File: config.mk
export PLATFORM = ihp-sg13g2
export DESIGN_NAME = multi_sprite_controller
export DESIGN_NICKNAME = d
export VERILOG_FILES = /design/src/rtl/multi_sprite_controller.sv
export SDC_FILE = /design/constraint.sdc
export NUM_CORES = 1
export LEC_CHECK = 0
export ABC_CLOCK_PERIOD_IN_PS = 3500
export BUFFER_PORTS_ARGS = -buffer_cell sg13g2_buf_2
export CORE_ASPECT_RATIO = 1.4
export CORE_UTILIZATION = 60
export DETAILED_ROUTE_END_ITERATION = 10
export GPL_ROUTABILITY_DRIVEN = 0
export HOLD_SLACK_MARGIN = 0.15
export PLACE_DENSITY = 0.76
export SLEW_MARGIN = 20
export SYNTH_ARGS = -nofsm -noshare
export SYNTH_HDL_FRONTEND = slang
export SYNTH_SLANG_ARGS = --single-unit
File: constraint.sdc
create_clock -name clk -period 3.5 [get_ports clk]
set_input_delay 0.525 -clock clk [delete_from_list [all_inputs] [get_ports clk]]
set_output_delay 0.525 -clock clk [all_outputs]
set_load 0.005 [all_outputs]
File: src/rtl/multi_sprite_controller.sv
`default_nettype none
// ============================================================================
//  Module   : multi_sprite_controller
//  Purpose  : Tracks NSPR movable sprites, resolves lowest-index hit per pixel,
//             and flags sprite overlap once per frame.
//  Revision : 1.0
// ============================================================================
module multi_sprite_controller #(
    parameter int N       = 10,
    parameter int NSPR    = 4,
    parameter int WIDTH   = 16,
    parameter int HEIGHT  = 16,
    parameter int MOV_INC = 4,
    parameter int HLIM    = 640,
    parameter int VLIM    = 480,
    parameter int WRAP    = 0,
    parameter int IDW     = 2
) (
    input  logic              clk,
    input  logic              reset,
    input  logic [N-1:0]      row,
    input  logic [N-1:0]      col,
    input  logic              frame_tick,
    input  logic [3*NSPR-1:0] motion,
    output logic              disp,
    output logic [IDW-1:0]    sprite_id,
    output logic [N-1:0]      sprite_row,
    output logic [N-1:0]      sprite_col,
    output logic              collision
);

    localparam logic signed [N+1:0] c_RMAX     = (N+2)'(VLIM - HEIGHT);
    localparam logic signed [N+1:0] c_CMAX     = (N+2)'(HLIM - WIDTH);
    localparam logic signed [N+1:0] c_INC      = (N+2)'(MOV_INC);
    localparam logic [N:0]          c_HEIGHT_X = (N+1)'(HEIGHT);
    localparam logic [N:0]          c_WIDTH_X  = (N+1)'(WIDTH);
    localparam logic [N-1:0]        c_ROW_MASK = N'(HEIGHT - 1);
    localparam logic [N-1:0]        c_COL_MASK = N'(WIDTH - 1);

    // Signed N+2 arithmetic keeps an underflow negative instead of huge.
    function automatic logic [N-1:0] f_step(
        input logic [N-1:0]        pos,
        input logic signed [N+1:0] delta,
        input logic signed [N+1:0] lim
    );
        logic signed [N+1:0] sum;
        sum = $signed({2'b00, pos}) + delta;
        if (sum < 0)
            f_step = (WRAP != 0) ? lim[N-1:0] : '0;
        else if (sum > lim)
            f_step = (WRAP != 0) ? '0 : lim[N-1:0];
        else
            f_step = sum[N-1:0];
    endfunction

    logic [N-1:0]    r_row_q [NSPR];
    logic [N-1:0]    r_col_q [NSPR];
    logic [N-1:0]    w_row_d [NSPR];
    logic [N-1:0]    w_col_d [NSPR];

    logic [NSPR-1:0] w_hit;
    logic [N-1:0]    w_off_row [NSPR];
    logic [N-1:0]    w_off_col [NSPR];
    logic            w_multi;

    logic            r_disp_q, w_disp_d;
    logic [IDW-1:0]  r_id_q, w_id_d;
    logic [N-1:0]    r_srow_q, w_srow_d;
    logic [N-1:0]    r_scol_q, w_scol_d;
    logic            r_coll_q, w_coll_d;

    always_comb begin
        for (int i = 0; i < NSPR; i++) begin
            w_row_d[i] = r_row_q[i];
            w_col_d[i] = r_col_q[i];
            if (frame_tick) begin
                case (motion[3*i +: 3])
                    3'b001:  w_row_d[i] = f_step(r_row_q[i], -c_INC, c_RMAX);
                    3'b010:  w_col_d[i] = f_step(r_col_q[i],  c_INC, c_CMAX);
                    3'b011:  w_row_d[i] = f_step(r_row_q[i],  c_INC, c_RMAX);
                    3'b100:  w_col_d[i] = f_step(r_col_q[i], -c_INC, c_CMAX);
                    default: ;
                endcase
            end
        end
    end

    always_ff @(posedge clk) begin
        for (int i = 0; i < NSPR; i++) begin
            if (reset) begin
                r_row_q[i] <= '0;
                r_col_q[i] <= N'(i * 2 * WIDTH);
            end else begin
                r_row_q[i] <= w_row_d[i];
                r_col_q[i] <= w_col_d[i];
            end
        end
    end

    // Compares widened by one bit so start+size cannot wrap.
    always_comb begin
        for (int i = 0; i < NSPR; i++) begin
            w_hit[i] = ({1'b0, row} >= {1'b0, r_row_q[i]}) &&
                       ({1'b0, row} <  ({1'b0, r_row_q[i]} + c_HEIGHT_X)) &&
                       ({1'b0, col} >= {1'b0, r_col_q[i]}) &&
                       ({1'b0, col} <  ({1'b0, r_col_q[i]} + c_WIDTH_X));
            w_off_row[i] = (row - r_row_q[i]) & c_ROW_MASK;
            w_off_col[i] = (col - r_col_q[i]) & c_COL_MASK;
        end
    end

    // Descending scan so the lowest index is assigned last and wins.
    always_comb begin
        w_disp_d = 1'b0;
        w_id_d   = '0;
        w_srow_d = '0;
        w_scol_d = '0;
        for (int i = NSPR - 1; i >= 0; i--) begin
            if (w_hit[i]) begin
                w_disp_d = 1'b1;
                w_id_d   = IDW'(i);
                w_srow_d = w_off_row[i];
                w_scol_d = w_off_col[i];
            end
        end
    end

    assign w_multi = |(w_hit & (w_hit - NSPR'(1)));

    always_comb begin
        w_coll_d = r_coll_q;
        if (frame_tick)
            w_coll_d = 1'b0;
        if (w_multi)
            w_coll_d = 1'b1;
    end

    always_ff @(posedge clk) begin
        if (reset) begin
            r_disp_q <= 1'b0;
            r_id_q   <= '0;
            r_srow_q <= '0;
            r_scol_q <= '0;
            r_coll_q <= 1'b0;
        end else begin
            r_disp_q <= w_disp_d;
            r_id_q   <= w_id_d;
            r_srow_q <= w_srow_d;
            r_scol_q <= w_scol_d;
            r_coll_q <= w_coll_d;
        end
    end

    assign disp       = r_disp_q;
    assign sprite_id  = r_id_q;
    assign sprite_row = r_srow_q;
    assign sprite_col = r_scol_q;
    assign collision  = r_coll_q;

endmodule
`default_nettype wire

### Word-level counts from Yosys, hierarchy flattened

Memory sizes are Yosys's and may differ from the RTL's.
Cells that the tools add are included.

* add/sub/neg operators: 33
* order comparisons: 48
* eq/ne operators: 16
* muxes and demuxes: 76
* bitwise logic cells: 9
* reduce and logical (&&, ||, !) cells: 17

Operators with widths (count)
* 10-bit 2-to-1 mux: 48
* 10-bit case mux with 2 select lines: 8
* 11-bit by 3-bit adder with 12-bit output (second input constant): 8
* 12-bit by 1-bit less-than comparator with 1-bit output (second input constant): 8
* 10-bit by 3-bit adder with 11-bit output (second input constant): 8
* 10-bit by 5-bit adder with 11-bit output (second input constant): 8
* 10-bit by 11-bit less-than comparator with 1-bit output: 8
* 11-bit by 1-bit less-than comparator with 1-bit output (second input constant): 8
* 10-bit >= comparator: 8
* 12-bit by 10-bit > comparator with 1-bit output (second input constant): 4
* 12-bit by 11-bit > comparator with 1-bit output (second input constant): 4
* 11-bit by 10-bit > comparator with 1-bit output (second input constant): 4
* 11-bit by 9-bit > comparator with 1-bit output (second input constant): 4
* 4-bit 2-to-1 mux: 8
* 4-bit subtractor: 8
* 3-bit by 2-bit == test with 1-bit output (second input constant): 8
* 3-bit by 1-bit == test with 1-bit output (second input constant): 4
* 3-bit == test (second input constant): 4
* 1-bit logical AND: 12
* 1-bit 2-to-1 mux: 10
* 1-bit OR: 8
* 4-bit OR reduction: 2
* 4-bit AND: 1
* 2-bit 2-to-1 mux: 2
* 4 further kinds: 4

* register bits after elaboration: 24
* RAM bits: 80
* input bits: 35
* output and inout bits: 24
* word-level logic and storage cells: 209
* memories kept: 2

Memory list
* r_col_q: words 4, width 10, read ports 4, clocked after memory_dff 0, write ports 4, RTL line 57 `logic [N-1:0] r_col_q [NSPR];`
* r_row_q: words 4, width 10, read ports 4, clocked after memory_dff 0, write ports 4, RTL line 56 `logic [N-1:0] r_row_q [NSPR];`

### Longest topological paths before layout

Gate-level depths: netlist (run 1).
An unclocked memory read counts as a cell.

* depth in word-level cells: 10
* gate-level depth with buffers: 14
* gate-level depth less buffers: 10

### Worst setup path before layout (run 1)

OpenSTA, ideal clock, no wires.

* path kind: input-to-reg
* start point: in row[7]
* end point: reg r_coll_q (netlist: collision)
* setup time: 0.117 ns
* arrival: 1.826 ns
* required time: 3.383 ns
* path slack: 1.557 ns
* stages on the path: 12
* path buffers: 2
* cells stage by stage: buf_4 > buf_2 > a21oi_1 > or2_1 > nand4_1 > nor3_2 > a21o_2 > nand4_1 > nor3_2 > nor2_2 > a221oi_1 > and2_1

* cells in the longest elaborated chain, start to end: 8
* elaborated cells between the ends (all ways): 25
* those cells by class: 1 x add/sub; 8 x order compare; 1 x mux; 1 x bitwise; 14 x reduce/logical

Ends and longest elaborated chain
* start: declaration: RTL line 21 `input logic [N-1:0] row,`
* 10-bit by 11-bit less-than comparator with 1-bit output or 10-bit >= comparator (tied branches): RTL line 104, 103
* 1-bit logical AND: RTL line 103 `w_hit[i] = ({1'b0, row} >= {1'b0, r_row_q[i]}) &&`
* 1-bit logical AND: RTL line 104 `({1'b0, row} < ({1'b0, r_row_q[i]} + c_HEIGHT_X)) &&`
* 1-bit logical AND: RTL line 105 `({1'b0, col} >= {1'b0, r_col_q[i]}) &&`
* 4-bit by 1-bit subtractor with 4-bit output: RTL line 128 `assign w_multi = |(w_hit & (w_hit - NSPR'(1)));`
* 4-bit AND (*): RTL line 128
* 4-bit OR reduction (*): RTL line 128
* 1-bit 2-to-1 mux or 2-bit nonzero test (tied branches)
* end signal: assignment: RTL line 150 `r_coll_q <= w_coll_d;`
* end: declaration: RTL line 70 `logic r_coll_q, w_coll_d;`

Mark *: on every way between the ends. The rest lies on a longest branch, timed or not.
A chain may end at the register's enable or synchronous reset.

==> flow_summary.json, run 1 <==
{
  "via_per_inst": 6.58,
  "place_area_mm2": 0.0160,
  "status": "finished, violations left",
  "yosysMostFrequentCell": "o21ai_1",
  "dieArea_mm2": 0.0388,
  "gr-total-overflow": 0,
  "final_layout_size_suffix_gt1_share_pct": 5.54,
  "clk-insertion-delay-late_ns": 0.30,
  "vias": 9738,
  "r2r-end": "sprite_row[2]",
  "area_delta_synth_final_pct": 7.06,
  "cts_hold_buf": 0,
  "wl_per_cell_um": 22.8,
  "hold_class": "reg -> reg",
  "ys_warn_count": 1,
  "top_level_ports": 59,
  "hold_end": "r_col_q[0][5]",
  "cp_data_required_time_ns": 3.66,
  "max_stage_delay_ns": 0.28,
  "yosysSeqAreaShare_pct": 22.5,
  "p_leak_nw": 609,
  "holdPathStages": 2,
  "yosys-top-cells-area": "dfrbpq_1 23%, o21ai_1 9.6%, a21oi_1 9.2%",
  "rr_worst_depth": 12,
  "cts_sinks": 72,
  "dr.pass1.iters": 5,
  "violations": "max-fanout violations",
  "worst-setup-path-type": "reg -> reg",
  "grt_pass1_wl_um": 54400,
  "nets": 1510,
  "grt_pass1_vias": 8692,
  "ys_ff_latch": 72,
  "fin_setup_tns_ns": 0,
  "drtIter0Drc": 762,
  "rsz0062_at_grt": "no",
  "clk_path_buf_depth": 2,
  "ys_top_cells_by_count": "166 x o21ai_1, 159 x a21oi_1, 133 x nor2_1",
  "max_cap_violations": 0,
  "routed_wirelength_um": 33800,
  "cp-end-kind": "flip-flop",
  "drv_slew": 0,
  "r2r_start": "r_row_q[0][6]",
  "min_period_ns": 2.34,
  "setup_viol": 0,
  "ir_worst_vdd_uv": 3330,
  "cts_tree": "done",
  "synth_cell_types": 40,
  "netlist.area_leader.share_pct": 22.5,
  "r2r_slack_ns": 1.16,
  "die_w_um": 171,
  "crit_chain": "buf_1 > nand3_1 > a21o_1 > o21ai_1 > o21ai_1 > nor2b_1 > or4_1 > a221oi_1 > buf_1 > nand2b_2 > o21ai_1 > a221oi_1",
  "numCtsBuffers": 17,
  "netlist_instances": 1386,
  "crit_path_max_fanout": 8,
  "slowest_stage": "a221oi_1",
  "fmax_mhz": 427,
  "syn_area_mm2": 0.0156,
  "grt_max_degree": 17,
  "worstHoldStart": "r_col_q[0][5]",
  "arrival_ns": 2.50,
  "dp_hpwl_um": 27000,
  "portBuffers": 46,
  "worst_slew_pin_slew_ns": 0.459,
  "diodes": 0,
  "core_area_mm2": 0.0257,
  "num_rows": 50,
  "cts_resized": 0,
  "powerDensity_mw_per_mm2": 155,
  "hold_viol_final": 0,
  "drcViolationCount": 0,
  "tap_cells": 0,
  "clockRootBuffer": "buf_8",
  "cp_common_cell": "o21ai_1",
  "grtUsageTotal_pct": 11.8,
  "clk_pin_slew_ns": 0.03,
  "drv_fanout": 1,
  "syn_avg_cell_area_um2": 11.3,
  "die_y_um": 226,
  "cts.htree.levels": 4,
  "antenna_found_initial": 0,
  "synth_flop_cell": "dfrbpq_1",
  "startpoint_type": "flip-flop",
  "slew_headroom_pct": 81.7,
  "cts_setup_buffers": 0,
  "yosys.area.top_type": "dfrbpq_1",
  "skew_ns": 0.00328,
  "stdcell_area_mm2": 0.0168,
  "post-route-period-util_pct": 66.9,
  "initial_utilization_pct": 60.9,
  "ant_nets": 0
}
-- through the flow --
| stage | instances | hold WS (ns) | worst slack [ns] | util, % | power [W] |
|---|---|---|---|---|---|
| finish | 1481 | 0.301 | 1.16 | 65.3 | 0.00259 |
| global route | 1481 | 0.316 | 0.944 | 65.3 | 0.00269 |
| CTS | 1481 | 0.304 | 1.20 | 65.3 | 0.00260 |
| detailed placement | 1456 | 0.295 | 1.03 | 62.2 | 0.00159 |
| global placement | 1456 | 0.297 | 1.12 | 62.2 | 0.00158 |
| floorplan | 1468 | 0.318 | 1.56 | - | 0.00151 |
-- cells in the final DEF, fill, tap and decap left out, types with 47 or more instances in the layout --
cell / n
nor2_1: 133
nor2b_1: 59
nand3_1: 52
a21oi_1: 159
inv_1: 76
tiehi: 72
a221oi_1: 47
o21ai_1: 166
buf_1: 103
dfrbpq_1: 72
nor3_1: 50
nand2b_1: 68
nand2_1: 108
-- power breakdown --
part | total (W) | switching [W] | internal, W
Sequential | 0.00117 | 0.0000248 | 0.00114
Combinational | 0.000421 | 0.000264 | 0.000157
Clock | 0.00100 | 0.000310 | 0.000690
Total | 0.00259 | 0.000599 | 0.00199
-- per-layer routing --
layer	track usage, %	vias to the layer above	wire length (um)
Metal3	16.0	464	13300
Metal5	0	-	0
Metal1	-	4925	-
Metal4	0.331	0	2830
Metal2	32.3	4349	17700
-- worst max-delay path: cells and delay by family (launching register included) --
kind | cells | cell delay, ns
AND/OR/NAND/NOR | 4 | 0.69
flip-flops | 1 | 0.24
AO/OA/AOI/OAI | 6 | 0.82
buffers and inverters | 2 | 0.45
-- kinds of logic after synthesis --
group                     share of synthesized area, %
and+or+nand+nor                                   33.7
xor gates and xnor gates                          3.15
buffers and inverters                             11.8
other                                           0.0928
muxes                                            0.696
AOI/OAI and AO/OA                                 28.1
DFF                                               22.5
-- worst max-delay path by stage --
stage / from / end / slack, ns / depth (start not counted)
2_1_floorplan: row[7] / collision / 1.56 / 12
3_3_place_gp: col[8] / sprite_row[0] / 1.12 / 12
3_5_place_dp: row[7] / sprite_col[0] / 1.03 / 13
4_1_cts: r_row_q[0][6] / sprite_col[2] / 1.20 / 12
5_1_grt: r_row_q[0][6] / sprite_row[2] / 0.94 / 12
6_report: r_row_q[0][6] / sprite_row[2] / 1.16 / 12
-- cell type report --
cell class	instances	area [um2]
clock buffers	17	749
clock inverters	8	43.5
fillers	1509	8920
inverters	71	392
multi-input cells	1080	10300
flip-flops and latches	72	3530
tie cells	84	610
repair buffers	149	1160
-- state kept, by name, indices dropped and copies added, names as in the netlist --
name        cells
collision       1
disp            1
r_col_q        32
r_row_q        28
sprite_col      4
sprite_id       2
sprite_row      4
Power figures use the tool's default switching activity.
==> run 2, diff against run 1 <==
--- a/config.mk
+++ b/config.mk
@@ -5,7 +5,7 @@
 export SDC_FILE = /design/constraint.sdc
 export NUM_CORES = 1
 export LEC_CHECK = 0
-export ABC_CLOCK_PERIOD_IN_PS = 3500
+export ABC_CLOCK_PERIOD_IN_PS = 2300
 export BUFFER_PORTS_ARGS = -buffer_cell sg13g2_buf_2
 export CORE_ASPECT_RATIO = 1.4
 export CORE_UTILIZATION = 60
==> constraint.sdc (replaced) <==
create_clock -name clk -period 2.3 [get_ports clk]
set_input_delay 0.345 -clock clk [delete_from_list [all_inputs] [get_ports clk]]
set_output_delay 0.345 -clock clk [all_outputs]
set_load 0.005 [all_outputs]
==> run 2 against run 1 <==
  * The flow still finishes with violations (max-fanout violations)
  * Clock power increased by 55%
  * Flip-flop and latch count unchanged
  * Via count increased by 1.5%
  * Die area unchanged
  * Register-to-register slack got worse by 0.93 ns
  * Sequential share of layout area decreased by 0.14 points
  * Count of clock-buffer cells in the layout unchanged
  * Non-clock buffer count increased by 14
  * Design area increased by 0.65%
  * Critical endpoint is now sprite_col[2]
==> flow_summary.json, run 2 (synthesis gave the netlist of run 1 again) <==
{
  "status": "finished, violations left",
  "violations": "max-fanout violations",
  "die_y_um": 226,
  "diodes": 0,
  "mostFrequentLayoutCell": "o21ai_1",
  "area_delta_synth_final_pct": 7.76,
  "cp-end-kind": "flip-flop",
  "powerDensity_mw_per_mm2": 235,
  "min_period_ns": 2.07,
  "drtIter0Drc": 813,
  "clk-insertion-delay-late_ns": 0.30,
  "max_stage_delay_ns": 0.30,
  "crit_path_max_fanout": 7,
  "crit_family": "compound AO/OA/AOI/OAI gates",
  "wl_metal4_um": 2840,
  "dp_hpwl_um": 27600,
  "vias": 9886,
  "largestRegisters": "r_col_q x32, r_row_q x28",
  "die_w_um": 171,
  "top_level_ports": 59,
  "cp_data_required_time_ns": 2.47,
  "fin_setup_tns_ns": 0,
  "crit_chain": "nor2b_1 > a21oi_1 > o21ai_1 > nand3_1 > and4_1 > or4_1 > a221oi_1 > buf_1 > a21oi_1 > o21ai_1 > a221oi_1",
  "num_rows": 50,
  "tap_cells": 0,
  "arrival_ns": 2.24,
  "ir_worst_vdd_uv": 16400,
  "core_area_mm2": 0.0257,
  "path_buf_inv": 1,
  "rsz0062_at_grt": "no",
  "worst_slew_pin_slew_ns": 0.414,
  "dp_cells": 1470,
  "clockRootBuffer": "buf_8",
  "drv_slew": 0,
  "grtUsageTotal_pct": 12.1,
  "dr.pass1.iters": 5,
  "cts_sinks": 72,
  "grt_pass1_wl_um": 55700,
  "dieArea_mm2": 0.0388,
  "grt_max_degree": 17,
  "largest_register_ffs": 32,
  "fmax_mhz": 483,
  "largest_register": "r_col_q",
  "worst-setup-path-type": "reg -> reg",
  "slowest_stage": "a221oi_1",
  "antenna_found_initial": 0,
  "grt_pass1_vias": 8920,
  "wl_per_cell_um": 23.2,
  "hold_class": "in -> reg",
  "stdcell_count": 1495,
  "portBuffers": 46,
  "nets": 1524,
  "setup_viol": 0,
  "slew_headroom_pct": 83.5,
  "wl_metal3_um": 13600,
  "initial_utilization_pct": 60.9,
  "cts_hold_buf": 0,
  "drcViolationCount": 0,
  "wl_metal2_um": 18200,
  "clk_path_buf_depth": 2,
  "post-route-period-util_pct": 90.0,
  "p_leak_nw": 614,
  "cts.htree.levels": 4,
  "ant_nets": 0,
  "cts_resized": 0,
  "cts_tree": "done",
  "gr-total-overflow": 0,
  "drv_fanout": 1,
  "routed_wirelength_um": 34600,
  "final_cell_mix": "166 x o21ai_1, 159 x a21oi_1, 133 x nor2_1",
  "via_per_inst": 6.61,
  "fillers": 1446,
  "skew_ns": 0.00806,
  "hold_viol_final": 0,
  "startpoint_type": "flip-flop",
  "numCtsBuffers": 17,
  "final_layout_size_suffix_gt1_share_pct": 5.75,
  "clk_pin_slew_ns": 0.03,
  "max_cap_violations": 0,
  "cts_setup_buffers": 0
}
[run 2: cell types whose count changed in the layout (fill, tap and decap cells not counted)]
cell,delta
buf_2,+4
buf_1,+10
[run 2: final timing paths]
path,depth (start not counted),endpoint,from,slack (ns)
setup / recovery,11,sprite_col[2],r_row_q[0][2],0.23
hold / removal,2,sprite_row[1],row[1],0.19
setup reg to reg,11,sprite_col[2],r_row_q[0][2],0.23
hold reg to reg,2,r_col_q[0][5],r_col_q[0][5],0.34
[run 2: worst register-to-register path: cells and delay by family (launching register included)]
| family | cells | stage delay (ns) |
|---|---|---|
| simple gates | 4 | 0.64 |
| compound gates | 6 | 0.84 |
| flops | 1 | 0.25 |
| buf+inv | 1 | 0.22 |
[run 2: metrics by stage]
stage               power [W]  hold slack (ns)  instance area (um2)  util [%]  worst slack [ns]
floorplan             0.00230            0.318                16200         -             0.537
global placement      0.00241            0.323                16100      62.6             0.148
detailed placement    0.00242            0.331                16100      62.6             0.115
CTS                   0.00397            0.173                16900      65.7             0.277
global route          0.00412            0.162                16900      65.7            0.0991
finish                0.00397            0.191                16900      65.7             0.230
[run 2: area by class of cell]
type | instances | area [um2] | area share [%]
flip-flops and latches | 72 | 3530 | 20.9
multi-input cells | 1080 | 10300 | 60.9
repair buffers | 163 | 1270 | 7.55
tie cells | 84 | 610 | 3.62
inverters | 71 | 392 | 2.32
clock inverters | 8 | 43.5 | 0.258
clock buffers | 17 | 749 | 4.44
[run 2: power by group]
part           internal, W  total (W)  switching, W
Sequential         0.00174    0.00177     0.0000355
Clock              0.00105    0.00155      0.000494
Combinational     0.000242   0.000651      0.000408
Total              0.00303    0.00397      0.000938
[run 2: metal layers]
layer | GRT usage (%) | part of all wire [%]
Metal2 | 33.3 | 52
Metal3 | 16.5 | 39
Metal4 | 0.297 | 8.2
Metal5 | 0 | 0.061
==> run 3, diff against run 2 <==
--- a/config.mk
+++ b/config.mk
@@ -8,11 +8,11 @@
 export ABC_CLOCK_PERIOD_IN_PS = 2300
 export BUFFER_PORTS_ARGS = -buffer_cell sg13g2_buf_2
 export CORE_ASPECT_RATIO = 1.4
-export CORE_UTILIZATION = 60
+export CORE_UTILIZATION = 40
 export DETAILED_ROUTE_END_ITERATION = 10
 export GPL_ROUTABILITY_DRIVEN = 0
 export HOLD_SLACK_MARGIN = 0.15
-export PLACE_DENSITY = 0.76
+export PLACE_DENSITY = 0.53
 export SLEW_MARGIN = 20
 export SYNTH_ARGS = -nofsm -noshare
 export SYNTH_HDL_FRONTEND = slang
==> run 3 against run 2 <==
  * Largest cell class unchanged
  * Setup slack worse by 0.0047 ns
  * Register-to-register slack hardly changed
  * Critical endpoint unchanged
  * Clock skew hardly changed
  * Count of clock-buffer cells in the layout stayed put
  * The run still ends with max-fanout violations unresolved
  * Maximum frequency is 0.23% lower
==> flow_summary.json, run 3 (synthesis gave the netlist of run 1 again) <==
{
  "status": "finished, violations left",
  "violations": "max-fanout violations",
  "vias": 9687,
  "r2r_start": "r_row_q[0][5]",
  "skew_ns": 0.00758,
  "cp-end-kind": "flip-flop",
  "stdcell_area_mm2": 0.0170,
  "slew_headroom_pct": 82.0,
  "grt_max_degree": 17,
  "path_depth": 10,
  "utilization_pct": 44.1,
  "crit_chain": "nand2_2 > nand2b_1 > mux2_1 > a21oi_1 > and4_1 > or4_1 > a221oi_1 > nand2b_2 > o21ai_1 > a221oi_1",
  "num_rows": 61,
  "ir_worst_vdd_uv": 7080,
  "die_y_um": 269,
  "arrival_ns": 2.23,
  "final_layout_size_suffix_gt1_share_pct": 5.86,
  "clk_path_buf_depth": 2,
  "cts_resized": 0,
  "routed_wirelength_um": 37700,
  "min_period_ns": 2.07,
  "mostFrequentLayoutCell": "o21ai_1",
  "setup_viol": 0,
  "fmax_mhz": 482,
  "grtUsageTotal_pct": 9.15,
  "largest_register": "r_col_q",
  "holdPathStages": 2,
  "rr_worst_depth": 10,
  "dp_hpwl_um": 30100,
  "drv_fanout": 1,
  "startpoint_type": "flip-flop",
  "wl_per_cell_um": 25.1,
  "largestRegisters": "r_col_q x32, r_row_q x28",
  "core_area_mm2": 0.0384,
  "grt_pass1_vias": 9053,
  "max_cap_violations": 0,
  "post-route-period-util_pct": 90.2,
  "place_area_mm2": 0.0161,
  "cts.htree.levels": 4,
  "max_stage_delay_ns": 0.32,
  "gr-total-overflow": 0,
  "numCtsBuffers": 17,
  "ant_nets": 0,
  "nets": 1530,
  "crit_path_max_fanout": 8,
  "slowest_stage": "a221oi_1",
  "cts_sinks": 72,
  "hold_end": "r_row_q[3][8]",
  "p_total_w": 0.00398,
  "tap_cells": 0,
  "clockRootBuffer": "buf_8",
  "clk-insertion-delay-late_ns": 0.30,
  "layout_setup_ws_ns": 0.225,
  "final_cell_mix": "166 x o21ai_1, 159 x a21oi_1, 133 x nor2_1",
  "initial_utilization_pct": 40.7,
  "r2r-end": "sprite_col[2]",
  "worstHoldStart": "reset",
  "area_delta_synth_final_pct": 8.33,
  "worst-setup-path-type": "reg -> reg",
  "fillers": 2583,
  "r2r_slack_ns": 0.23,
  "crit_family": "simple AND/OR/NAND/NOR gates",
  "cp_data_required_time_ns": 2.45,
  "drv_slew": 0,
  "rsz0062_at_grt": "no",
  "drtIter0Drc": 681,
  "via_per_inst": 6.45,
  "dieArea_mm2": 0.0544,
  "top_level_ports": 59,
  "cts_tree": "done",
  "dr.pass1.iters": 5,
  "grt_pass1_wl_um": 58400,
  "powerDensity_mw_per_mm2": 235,
  "dp_slack_ns": 0.0907,
  "fin_setup_tns_ns": 0,
  "clk_pin_slew_ns": 0.03,
  "die_w_um": 202,
  "cp_common_cell": "a221oi_1",
  "largest_register_ffs": 32,
  "path_buf_inv": 0,
  "portBuffers": 46,
  "hold_class": "in -> reg",
  "diodes": 0,
  "p_leak_nw": 1380,
  "antenna_found_initial": 0,
  "drcViolationCount": 0,
  "worst_slew_pin_slew_ns": 0.451,
  "hold_viol_final": 0
}
[run 3: changes by cell type in the layout (fill, tap and decap cells not counted)]
| cell | delta |
|---|---|
| dlygate4sd3_1 | +4 |
| buf_2 | +1 |
| buf_4 | +1 |
[run 3: through the flow]
step	instances	hold slack [ns]
3_3_place_gp	1472	0.344
6_report	1501	0.256
5_1_grt	1501	0.250
3_5_place_dp	1472	0.338
4_1_cts	1500	0.151
2_1_floorplan	1468	0.318
[run 3: worst max-delay path by stage]
| stage | start | endpoint | slack [ns] |
|---|---|---|---|
| final | r_row_q[0][5] | sprite_col[2] | 0.23 |
| after global routing | r_row_q[0][5] | sprite_col[2] | 0.01 |
| after CTS | r_row_q[0][5] | sprite_col[0] | 0.18 |
| after detailed placement | row[2] | sprite_row[0] | 0.09 |
| after global placement | row[7] | sprite_row[1] | 0.15 |
| after floorplan | row[7] | collision | 0.54 |
[run 3: timing repair]
item / in CTS / in global routing
hold buffers: 3 / 1
endpoints found under the hold margin: 3 / 1
setup buffers: 0 / 0
[run 3: power breakdown]
group,total [W],internal [W],switching (W)
sequential,0.00178,0.00174,0.0000408
combinational,0.000655,0.000248,0.000407
clock,0.00155,0.00105,0.000499
total,0.00398,0.00304,0.000947
[run 3: metal layers]
metal	GRT usage, %	wire [um]
Metal3	12.8	14900
Metal2	25.2	21300
Metal5	0	21
Metal4	0.123	1410
[run 3: area by class of cell]
type	instances	area (um2)	area share, %
Multi-Input combinational cell	1080	10300	60.6
Sequential cell	72	3530	20.8
Timing Repair Buffer	169	1360	8.04
Clock buffer	17	749	4.42
Tie cell	84	610	3.60
Inverter	71	392	2.31
Clock inverter	8	43.5	0.257
